### src/rtl/led_seq_pkg.sv
// led_seq_pkg
// Shared definitions for the LED running-light sequencer:
//   - mode_t        : pattern select encodings (SHIFT, BOUNCE, FILL, BLINK)
//   - PAT_*         : reference patterns used as initial/terminal states
//   - init_pat()    : initial pattern for a given mode/direction
// No ports (package).
package led_seq_pkg;

    typedef enum logic [1:0] {
        MODE_SHIFT  = 2'b00,
        MODE_BOUNCE = 2'b01,
        MODE_FILL   = 2'b10,
        MODE_BLINK  = 2'b11
    } mode_t;

    localparam logic [3:0] PAT_MSB  = 4'b1000;
    localparam logic [3:0] PAT_LSB  = 4'b0001;
    localparam logic [3:0] PAT_ALL  = 4'b1111;
    localparam logic [3:0] PAT_NONE = 4'b0000;

    // BLINK always starts fully lit; the others start at the end the
    // light travels away from (MSB for dir=0, LSB for dir=1).
    function automatic logic [3:0] init_pat(input mode_t m, input logic d);
        if (m == MODE_BLINK) begin
            return PAT_ALL;
        end
        return d ? PAT_LSB : PAT_MSB;
    endfunction

endpackage

### src/rtl/led_tick_gen.sv
// led_tick_gen
// Step-rate divider for the LED sequencer. Produces a tick once every
// max(TICK_DIV >> SPEED, 1) enabled cycles.
// Ports:
//   CLK   in  1  system clock
//   RST   in  1  synchronous active-high reset (count to 0)
//   EN    in  1  1 = count, 0 = hold count, no tick
//   SPEED in  2  period divisor shift, sampled every cycle
//   clr   in  1  restart the count (pattern reload)
//   tick  out 1  combinational, high in the cycle the count expires
// Parameter: TICK_DIV = cycles per step at SPEED=0.
module led_tick_gen #(
    parameter int TICK_DIV = 5000000
) (
    input  logic       CLK,
    input  logic       RST,
    input  logic       EN,
    input  logic [1:0] SPEED,
    input  logic       clr,
    output logic       tick
);

    logic [31:0] cnt;
    logic [31:0] period;

    // Period clamps to 1 so a small TICK_DIV with a large SPEED still
    // steps every cycle instead of never.
    always_comb begin
        period = 32'(TICK_DIV) >> SPEED;
        if (period == 32'd0) begin
            period = 32'd1;
        end
    end

    // The >= compare makes a period shrink below the current count
    // fire on the next enabled cycle rather than wrapping.
    assign tick = EN && (cnt >= (period - 32'd1));

    // Count is held while paused so a resume continues where it left off.
    always_ff @(posedge CLK) begin
        if (RST) begin
            cnt <= '0;
        end else if (clr) begin
            cnt <= '0;
        end else if (EN) begin
            if (tick) begin
                cnt <= '0;
            end else begin
                cnt <= cnt + 32'd1;
            end
        end
    end

endmodule

### src/rtl/led_seq_ctrl.sv
// led_seq_ctrl
// Pattern sequencer for the 4-LED running-light display. Steps one of
// SHIFT / BOUNCE / FILL / BLINK at a selectable rate, with run/pause,
// latched mode/direction and output polarity select.
// Ports:
//   CLK       in  1  system clock
//   RST       in  1  synchronous active-high reset
//   EN        in  1  1 = run, 0 = pause
//   MODE      in  2  pattern select, latched on MODE_LOAD
//   DIR       in  1  direction, latched on MODE_LOAD
//   MODE_LOAD in  1  latch MODE/DIR and restart the pattern
//   SPEED     in  2  step period = max(TICK_DIV >> SPEED, 1)
//   POL       in  1  1 = active-high LEDs, 0 = active-low
//   BRIGHT    in  3  brightness (only with LED_SEQ_PWM_EN defined)
//   LED       out 4  pattern with polarity applied (combinational)
//   STEP      out 1  registered pulse on the first cycle of a new pattern
// Optional feature macro: LED_SEQ_PWM_EN adds BRIGHT and a 3-bit PWM
// counter that gates lit LEDs to (BRIGHT+1)/8 duty.
module led_seq_ctrl #(
    parameter int TICK_DIV = 5000000,
    parameter int N_LED    = 4
) (
    input  logic             CLK,
    input  logic             RST,
    input  logic             EN,
    input  logic [1:0]       MODE,
    input  logic             DIR,
    input  logic             MODE_LOAD,
    input  logic [1:0]       SPEED,
    input  logic             POL,
`ifdef LED_SEQ_PWM_EN
    input  logic [2:0]       BRIGHT,
`endif
    output logic [N_LED-1:0] LED,
    output logic             STEP
);

    import led_seq_pkg::*;

    mode_t            mode_q;
    logic             dir_q;
    logic             bounce;
    logic [N_LED-1:0] pat;
    logic [N_LED-1:0] pat_nxt;
    logic             bounce_nxt;
    logic             to_lsb;
    logic [N_LED-1:0] lit;
    logic             tick;

    led_tick_gen #(
        .TICK_DIV (TICK_DIV)
    ) u_tick (
        .CLK   (CLK),
        .RST   (RST),
        .EN    (EN),
        .SPEED (SPEED),
        .clr   (MODE_LOAD),
        .tick  (tick)
    );

    // Next-pattern logic. Any pattern that cannot occur in the current
    // mode falls back to that mode's initial pattern. For BOUNCE the
    // light travels toward the LSB when the bounce flag equals dir.
    always_comb begin
        pat_nxt    = init_pat(mode_q, dir_q);
        bounce_nxt = 1'b0;
        to_lsb     = (dir_q == bounce);
        case (mode_q)
            MODE_SHIFT: begin
                case (pat)
                    4'b1000, 4'b0100, 4'b0010, 4'b0001:
                        pat_nxt = dir_q ? {pat[2:0], pat[3]} : {pat[0], pat[3:1]};
                    default: ;
                endcase
            end
            MODE_BOUNCE: begin
                case (pat)
                    4'b1000, 4'b0100, 4'b0010, 4'b0001: begin
                        if (pat != (to_lsb ? PAT_LSB : PAT_MSB)) begin
                            pat_nxt    = to_lsb ? (pat >> 1) : (pat << 1);
                            bounce_nxt = bounce;
                            if (pat_nxt == (to_lsb ? PAT_LSB : PAT_MSB)) begin
                                bounce_nxt = ~bounce;
                            end
                        end
                    end
                    default: ;
                endcase
            end
            MODE_FILL: begin
                if (pat == PAT_ALL) begin
                    pat_nxt = PAT_NONE;
                end else if (!dir_q && (pat == 4'b1000 || pat == 4'b1100 || pat == 4'b1110)) begin
                    pat_nxt = {1'b1, pat[3:1]};
                end else if (dir_q && (pat == 4'b0001 || pat == 4'b0011 || pat == 4'b0111)) begin
                    pat_nxt = {pat[2:0], 1'b1};
                end
            end
            MODE_BLINK: begin
                pat_nxt = (pat == PAT_ALL) ? PAT_NONE : PAT_ALL;
            end
            default: ;
        endcase
    end

    // Pattern state: reset beats a reload, which beats a step. A reload
    // also suppresses STEP even when it lands on a tick.
    always_ff @(posedge CLK) begin
        if (RST) begin
            mode_q <= MODE_SHIFT;
            dir_q  <= 1'b0;
            bounce <= 1'b0;
            pat    <= PAT_MSB;
            STEP   <= 1'b0;
        end else if (MODE_LOAD) begin
            mode_q <= mode_t'(MODE);
            dir_q  <= DIR;
            bounce <= 1'b0;
            pat    <= init_pat(mode_t'(MODE), DIR);
            STEP   <= 1'b0;
        end else if (tick) begin
            pat    <= pat_nxt;
            bounce <= bounce_nxt;
            STEP   <= 1'b1;
        end else begin
            STEP   <= 1'b0;
        end
    end

`ifdef LED_SEQ_PWM_EN
    logic [2:0] pwm_cnt;

    // Free-running PWM phase; lit LEDs only show during phases 0..BRIGHT.
    always_ff @(posedge CLK) begin
        if (RST) begin
            pwm_cnt <= '0;
        end else begin
            pwm_cnt <= pwm_cnt + 3'd1;
        end
    end

    assign lit = (pwm_cnt <= BRIGHT) ? pat : '0;
`else
    assign lit = pat;
`endif

    assign LED = lit ^ {N_LED{~POL}};

endmodule
### config.mk
export PLATFORM = ihp-sg13g2
export DESIGN_NAME = led_seq_ctrl
export DESIGN_NICKNAME = d
export VERILOG_FILES = /design/src/rtl/led_seq_pkg.sv /design/src/rtl/led_tick_gen.sv /design/src/rtl/led_seq_ctrl.sv
export SDC_FILE = /design/constraint.sdc
export NUM_CORES = 1
export LEC_CHECK = 0
export ABC_AREA = 1
export BUFFER_PORTS_ARGS = -buffer_cell sg13g2_buf_2
export CAP_MARGIN = 5
export CORE_ASPECT_RATIO = 1.4
export CORE_MARGIN = 20
export CORE_UTILIZATION = 50
export CTS_BUF_LIST = sg13g2_buf_4 sg13g2_buf_8
export CTS_CLUSTER_SIZE = 4
export DETAILED_ROUTE_END_ITERATION = 6
export GPL_TIMING_DRIVEN = 0
export HOLD_SLACK_MARGIN = 0.06
export PLACE_DENSITY = 0.74
export SLEW_MARGIN = 5
export SYNTH_ARGS = -nofsm -noshare
export SYNTH_HDL_FRONTEND = slang
export SYNTH_SLANG_ARGS = --single-unit
export TNS_END_PERCENT = 20
### constraint.sdc
create_clock -name CLK -period 1.55 [get_ports CLK]
set_clock_uncertainty 0.1 [all_clocks]
set_input_delay 0.2325 -clock CLK [delete_from_list [all_inputs] [get_ports CLK]]
set_output_delay 0.2325 -clock CLK [all_outputs]
set_load 0.03 [all_outputs]
Word-level counts from Yosys, hierarchy flattened
Index checks and enable logic that the tools add are counted.
{"block": "totals", "regBits": 41, "in_bits": 10, "wordCells": 73, "output_inout_bits": 5}
{"block": "classes", "n_eq_ne": 17, "reduce_logical": 14, "shift": 1, "n_lt_le_gt_ge": 1, "bitwise": 3, "n_mux": 29, "add_sub_neg": 2}
{"op": "4-bit 2-to-1 mux", "n": 17}
{"op": "32-bit 2-to-1 mux", "n": 2}
{"op": "32-bit by 1-bit adder with 32-bit output (second input constant)", "n": 1}
{"op": "32-bit greater-or-equal comparator", "n": 1}
{"op": "32-bit logical NOT", "n": 1}
{"op": "23-bit by 2-bit right shift with 32-bit output (first input constant)", "n": 1}
{"op": "32-bit by 1-bit subtractor with 32-bit output (second input constant)", "n": 1}
{"op": "4-bit equality test (second input constant)", "n": 4}
{"op": "4-bit one-hot mux with 4 select lines", "n": 1}
{"op": "1-bit 2-to-1 mux", "n": 9}
{"op": "4-bit by 2-bit equality test with 1-bit output (second input constant)", "n": 2}
{"op": "4-bit by 3-bit equality test with 1-bit output (second input constant)", "n": 2}
{"op": "2-bit equality test (second input constant)", "n": 3}
{"op": "4-bit by 1-bit equality test with 1-bit output (second input constant)", "n": 1}
{"op": "4-bit equality test", "n": 1}
{"op": "1-bit logical OR", "n": 4}
{"op": "4-bit != test", "n": 1}
{"op": "4-bit != test (second input constant)", "n": 1}
{"op": "4-bit OR reduction", "n": 1}
{"op": "4-bit bitwise XOR", "n": 1}
{"op": "1-bit logical AND", "n": 3}
{"op": "2-bit by 1-bit equality test with 1-bit output (second input constant)", "n": 1}
{"op": "2-bit logical NOT", "n": 1}
{"op": "1-bit inverter", "n": 2}
{"op": "other kinds (5)", "n": 5}

Logic depth before layout (Yosys ltp)
Gate-level depths: netlist of run 1.
{"block": "logic_depth", "ltp_word": 10, "depth_mapped": 21, "ltp_nobuf": 20}

Hierarchy
A second synthesis of run 1 with hierarchy kept.
{"block": "unflattened", "hier_cells": 374, "hier_area_um2": 5243.4}
{"mod": "led_tick_gen", "seq_area_each_um2": 1567.6, "area_per_inst_um2": 3557.8, "cells_each": 241, "n_inst": 1}
{"mod": "led_seq_ctrl", "seq_area_each_um2": 440.9, "area_per_inst_um2": 1685.6, "cells_each": 133, "n_inst": 1}

Worst setup path before layout of run 1
Ideal clock, no wire load.
{"block": "synth_timing", "kind": "input -> register", "start": "input SPEED[1]", "end": "register u_tick.cnt[11]", "cell_stages": 19, "setup_time_ps": 129, "setup_slack_ps": -62, "arrival_time_ps": 1383, "path_buffers": 1, "required_time_ps": 1321, "cell_sequence": "xnor2_1 nand2_2 nand2_2 nand2_2 a21oi_2 nand2_1 nand2_1 nand2_2 nand2_2 nand2_2 nand2_1 nand2_2 nand2_2 nand2_2 nand2_2 nand2_2 nand2_2 buf_8 nor3_2"}
{"block": "synth_between", "elab_chain_len": 7}
{"item": "start: declaration", "line_no": "led_seq_ctrl.sv:29", "source": "input logic [1:0] SPEED,"}
{"item": "23-bit by 2-bit right shift with 32-bit output (*)", "line_no": "led_tick_gen.sv:29", "source": "period = 32'(TICK_DIV) >> SPEED;"}
{"item": "32-bit logical NOT", "line_no": "led_tick_gen.sv:30", "source": "if (period == 32'd0) begin"}
{"item": "32-bit 2-to-1 mux (*)", "line_no": "led_tick_gen.sv:30"}
{"item": "32-bit by 1-bit subtractor with 32-bit output (*)", "line_no": "led_tick_gen.sv:37", "source": "assign tick = EN && (cnt >= (period - 32'd1));"}
{"item": "32-bit greater-or-equal comparator (*)", "line_no": "led_tick_gen.sv:37"}
{"item": "1-bit logical AND (*)", "line_no": "led_tick_gen.sv:37"}
{"item": "32-bit 2-to-1 mux (*)", "line_no": "led_tick_gen.sv:46", "source": "if (tick) begin"}
{"item": "end signal: assignment", "line_no": "led_tick_gen.sv:49", "source": "cnt <= cnt + 32'd1;"}
{"item": "end: declaration", "line_no": "led_tick_gen.sv:23", "source": "logic [31:0] cnt;"}
Mark *: on every way between the ends. The rest lies on a longest branch, timed or not.
A chain may end at the register's enable or synchronous reset.

Final worst setup path of run 1
{"block": "layout_timing", "start": "input SPEED[1]", "end": "register u_tick.cnt[13]"}
Same word-level chain as after synthesis.

==> metrics, run 1 <==
status complete, but fails checks; failing checks negative setup slack; period utilisation layout 110%; Leak around 0.24 uW; VDD IR max between 2000 and 3000 uV; crit path max fanout 8; RSZ-0062 raised after global routing yes; total clock sinks 41; MaxCap Viol Count 0; commonest non-fill, non-tap cell in the layout inv_1; layout net count ~490; vias per inst 5.48; Tot Pwr 2210 uW; drt first pass iters 5; PwrDens 358 mW/mm2; Mapped Avg Cell Area between 10 and 15 um2; Slowest-stage cell, CP nor4_2; Fmax just under 600 MHz; fraction of synthesized area in multiplexers 0%; first-pass GRT wire length ~15000 um; CTS tree built; most frequent cells in the layout inv_1, nand2_1, nor2_1, tiehi, dfrbpq_1; Sw Share 19.6%; Placed Area roughly 0.0056 mm2; grt total ovfl 0; Skew-Pair Late Insertion Delay about 230 ps; Setup Viol. Count Final 28; filler cell count approximately 520; Metal3 WL post-DR 3310 um; worst path buffer plus inverter count 9; Detail Route Antenna Nets 0; largest family of logic cells by synthesized area simple AND/OR/NAND/NOR gates; GRT Resource Usage Total under 10%; Final Cell Area around 0.0062 mm2; crit path kind input port to register; HP Class input port to register; Reg area approximately 0.0020 mm2; total wire length roughly 9500 um; die outline height about 160 um; FP Rows 30; cell area after synthesis just over 0.005 mm2; GP Congestion approximately 0.49; Max Used Layer Metal5; measured slew at the worst slew-check pin between 200 and 300 ps; share of cells above drive strength 1 a little under a quarter; clock tree root buffer cell buf_4; multi-input gate area in the final layout 0.00271 mm2; largest net degree at the start of global routing 9; clk slew on worst S/H paths approximately 40 ps; initial core utilization ~53%; I/O pin total 15; Gate power share 12.8%; yosys warns 1; worst-path cell chain buf_2, buf_8, buf_8, inv_2, nor2_2, buf_1, buf_1, buf_1, a21oi_1, nand3_1, a21oi_1, nor4_2, nand2_2, nand2_2, nand2_2, buf_8, buf_8, nor3_2; post-synthesis compound-gate area fraction about a tenth; Sw Pwr roughly 430 uW; H-tree levels 3; fin. max-slew vios 0; CP required ~1600 ps; hpwl dp around 7200 um; Worst Setup Start Kind input port; sequential share of power 65.4%; max-fanout violation count 0; internal power about 1800 uW; Area Growth Syn to Fin 22.4%; Die ar. roughly 0.020 mm2; clk buf depth 2; WL/cell 19.7 um; CTS Buf Count 9; number of global-route vias before repair roughly 2600; vias ~2600; Core Area around 0.0096 mm2; setup ws final -160 ps; Synth Register Bits 41; first-iteration detailed-routing DRC count between 150 and 200; clock power share 21.8%; DR WL Metal4 533 um; hold violation count in the final report 0; Well Taps 0; Simple-Gate Fraction of Synth Area 39.3%; port bufs 14; Tmin final about 1700 ps; drt drc 0; family with the most delay on the worst path buffers and inverters; initial antenna violation count 0; Slew headroom 89.8%; post-synthesis sequential area ratio between 30% and 40%; Metal2 wire length around 5600 um; Worst path max stage delay 130 ps; cell mode on critical path buf_8; Synth cell types 29; crit path DAT about 1700 ps; xor/xnor share of the synthesized area 2.87%; Synth Instances roughly 380; critical path capture point type register; Ant. Diodes 0; Die Wd ~120 um
per-stage QoR:
| stage | setup TNS [ps] | utilization (%) | std cells | hold slack [ps] | worst slack, ps |
|---|---|---|---|---|---|
| after floorplan | -990 | - | 418 | 168 | -58.4 |
| after global placement | -11730 | 57.2 | 432 | 178 | -453 |
| after detailed placement | -21490 | 57.9 | 442 | 180 | -914 |
| after CTS | -2910 | 63.9 | 481 | 73.2 | -119 |
| after global routing | -6910 | 64.6 | 482 | 73.9 | -261 |
| final | -3940 | 64.6 | 482 | 90.8 | -160 |
worst reg2reg max path: cells and delay by family, from the launching register on:
kind | cells | stage delay [ps]
and+or+nand+nor | 19 | 990
buffers and inverters | 3 | 280
DFF | 1 | 200
cell families after synthesis:
family / count (synthesis)
AOI/OAI and AO/OA: 50
xor gates and xnor gates: 10
buffers and inverters: 65
DFF: 41
other: 1
and+or+nand+nor: 211
sequential cells by signal (all words and copies together) (netlist names):
register,flops
lit,4
mode_q,2
dir_q,1
bounce,1
u_tick.cnt,32
STEP,1
area by class of cell:
class / instances / area share, %
Buffer: 11 / 2.11
Clock buffer: 9 / 2.11
Clock inverter: 7 / 0.615
Inverter: 54 / 4.92
Multi-Input combinational cell: 271 / 43.8
Sequential cell: 41 / 32.6
Tie cell: 41 / 4.81
Timing Repair Buffer: 48 / 9.11
power by group through the flow:
stage / Clock, uW / Sequential (uW) / Combinational, uW
after floorplan: 0 / 1460 / 174
after global placement: 0 / 1470 / 232
after detailed placement: 0 / 1470 / 245
after CTS: 504 / 1450 / 277
after global routing: 551 / 1450 / 313
final: 482 / 1450 / 284
worst paths after layout:
kind,from,cells past startpoint,slack (ps),endpoint
max,SPEED[1],18,-160,u_tick.cnt[13]$_SDFFE_PP0P_
min,MODE[0],3,90,mode_q[0]$_SDFFE_PP0P_
max reg2reg,u_tick.cnt[2]$_SDFFE_PP0P_,22,-150,u_tick.cnt[11]$_SDFFE_PP0P_
min reg2reg,u_tick.cnt[27]$_SDFFE_PP0P_,1,190,u_tick.cnt[27]$_SDFFE_PP0P_
routing by layer:
| layer | up-vias | GRT usage [%] |
|---|---|---|
| Metal1 | 1434 | - |
| Metal2 | 1120 | 19.6 |
| Metal3 | 83 | 8.45 |
| Metal4 | 3 | 0.0694 |
| Metal5 | - | 0 |
Yosys cell counts:
master	count	area share, %
nor3_1	12	2.2
xnor2_1	9	2.6
nand3_1	23	4.1
nor2b_1	6	1.1
nor4_1	6	1.3
a21oi_2	1	0.29
o21ai_1	19	3.4
nor3_2	17	5.5
buf_8	3	1.4
a21oi_1	22	3.9
inv_2	2	0.29
and3_1	11	2.8
nor2_1	48	6.9
buf_1	7	1.0
nand4_1	4	0.86
inv_1	52	5.6
nand2_1	50	7.2
xor2_1	1	0.29
dfrbpq_1	41	40
nor2_2	7	1.5
buf_2	1	0.18
a221oi_1	1	0.29
nand2b_1	6	1.1
nand3b_1	4	1.0
nor4_2	1	0.43
a22oi_1	5	1.1
tiehi	1	0.14
a21o_1	2	0.50
nand2_2	16	3.4
what timing repair did:
item                                   CTS  global route
gates resized for setup                 34            11
setup endpoints to repair               29            29
pin swaps                                8             6
setup buffers                           22             1
endpoints found under the hold margin    1             0
hold buffers                             1             0
Power figures use the tool's default switching activity.
==> run 2, diff against run 1 <==
Clock period 1.55 ns to 1.4 ns, I/O delays scaled along.
==> metrics, run 2 (synthesized netlist as in run 1, its figures left out) <==
critical path depth in cells 17; CP required 1420 ps; H-tree levels 3; Final Core Density between 60 and 70%; Skew-Pair Late Insertion Delay ~230 ps; initial core utilization between 50% and 60%; Largest register FFs 32; CTS tree built; drt drc 0; Area Growth Syn to Fin 23.5%; Ant. Diodes 0; GRT Resource Usage Total approximately 6.6%; Slowest-stage cell, CP nand3_1; filler cell count ~530; FP Rows 30; Die Wd 125 um; Metal2 wire length ~5500 um; largest net degree at the start of global routing 9; Slew headroom 90.5%; clock tree root buffer cell buf_4; family with the most delay on the worst path simple AND/OR/NAND/NOR gates; period utilisation layout 121%; worst path buffer plus inverter count 7; RSZ-0062 raised after global routing yes; Core Area between 0.009 and 0.01 mm2; crit path max fanout 8; failing checks negative setup slack; crit path kind input port to register; measured slew at the worst slew-check pin 239 ps; dpl cells 442; port bufs 14; first-pass GRT wire length around 15000 um; critical path capture point type register; initial antenna violation count 0; drt first pass iters 4; worst-path cell chain buf_2, buf_8, buf_8, nor2_1, inv_1, a21oi_1, inv_1, a21oi_1, nand3_1, nor3_2, nand2_2, nand2_2, nand2_2, nand2_2, buf_8, buf_2, nor3_2; MaxCap Viol Count 0; commonest non-fill, non-tap cell in the layout inv_1; DR WL Metal4 about 760 um; max-fanout violation count 0; GP Congestion around 0.5; Final Cell Area 0.00624 mm2; Placed Area 0.00555 mm2; worst hold stages 3; status complete, but fails checks; VDD IR max roughly 3600 uV; fin. max-slew vios 0; clk buf depth 2; Non-Filler Instances around 490; total clock sinks 41; Worst Setup Start Kind input port; CTS Buf Count 9; worst hold slack just over 90 ps; crit path DAT between 1500 and 2000 ps; Die ar. a little under 0.02 mm2; Metal3 WL post-DR ~3200 um; share of cells above drive strength 1 24.3%; layout net count around 500; number of global-route vias before repair ~2500; clk slew on worst S/H paths approximately 50 ps; total wire length 9450 um; vias around 2700; R2R cell count 21; Well Taps 0; Detail Route Antenna Nets 0; Worst path max stage delay approximately 150 ps; grt total ovfl 0; WL/cell 19.4 um; Fmax a little under 600 MHz; PwrDens about 400 mW/mm2; Tmin final between 1500 and 2000 ps; I/O pin total 15; cell mode on critical path nand2_2; first-iteration detailed-routing DRC count 196; Tot Pwr around 2500 uW; die outline height approximately 160 um; Setup Viol. Count Final 29; vias per inst 5.58; hold violation count in the final report 0; Reg with most FFs u_tick.cnt; setup ws final -293 ps; most frequent cells in the layout inv_1, nand2_1, nor2_1, tiehi, dfrbpq_1; hpwl dp between 7000 and 8000 um; Leak between 0.2 and 0.25 uW; HP Class input port to register
==> run 2: worst reg2reg max path, stage by stage (launching register included) <==
cell and delay, ps:
dfrbpq_2 190, nand3_1 70, nand2_1 60, nand2b_1 50, nand2_1 60, nand2_2 40
nand2_2 50, nand2_2 40, nand2_2 40, nand2_2 30, nand2_2 50, nand2_2 40
nand2_2 40, nand2_2 30, nand2_2 50, nand2_2 40, nand2_2 60, nand2_2 70
nand2_2 120, buf_8 120, buf_16 80, nor3_2 70
==> run 2: final timing paths <==
| path | startpoint | endpoint | slack [ps] |
|---|---|---|---|
| setup / recovery | SPEED[1] | u_tick.cnt[14]$_SDFFE_PP0P_ | -290 |
| hold / removal | MODE_LOAD | mode_q[0]$_SDFFE_PP0P_ | 90 |
| setup reg to reg | u_tick.cnt[0]$_SDFFE_PP0P_ | u_tick.cnt[6]$_SDFFE_PP0P_ | -240 |
| hold reg to reg | u_tick.cnt[27]$_SDFFE_PP0P_ | u_tick.cnt[27]$_SDFFE_PP0P_ | 190 |
==> run 2: cell type report <==
cell class                      count  area [um2]  share of cell area (%)
Tie cell                           41         298                    4.77
Buffer                             11         131                    2.09
Timing Repair Buffer               52         581                    9.30
Clock inverter                      7        38.1                   0.610
Inverter                           54         314                    5.03
Multi-Input combinational cell    271        2730                    43.8
Sequential cell                    41        2020                    32.3
Clock buffer                        9         131                    2.09
==> run 2: what timing repair did <==
item | in CTS | in global routing
hold buffers | 2 | 0
cloned | 0 | 0
setup buffers | 20 | 6
endpoints found under the hold margin | 2 | 0
resized for setup | 42 | 16
endpoints found under the setup margin | 29 | 29
pin swaps | 11 | 7
==> run 2: per-stage QoR <==
step           setup WS, ps  setup TNS (ps)
2_1_floorplan          -186           -4290
3_3_place_gp           -596          -15670
3_5_place_dp          -1060          -25330
4_1_cts                -259           -6680
5_1_grt                -382          -10280
6_report               -293           -7930
==> run 2: routing by layer <==
| metal | GRT usage (%) | vias up | part of all wire, % |
|---|---|---|---|
| Metal5 | 0 | - | 0 |
| Metal4 | 0 | 0 | 8.0 |
| Metal1 | - | 1441 | - |
| Metal2 | 19.5 | 1155 | 58 |
| Metal3 | 8.13 | 118 | 34 |
==> run 2: power breakdown <==
| group | switching, uW | internal [uW] |
|---|---|---|
| logic | 194 | 127 |
| registers | 6.09 | 1600 |
| clock network | 293 | 252 |
| total | 493 | 1980 |
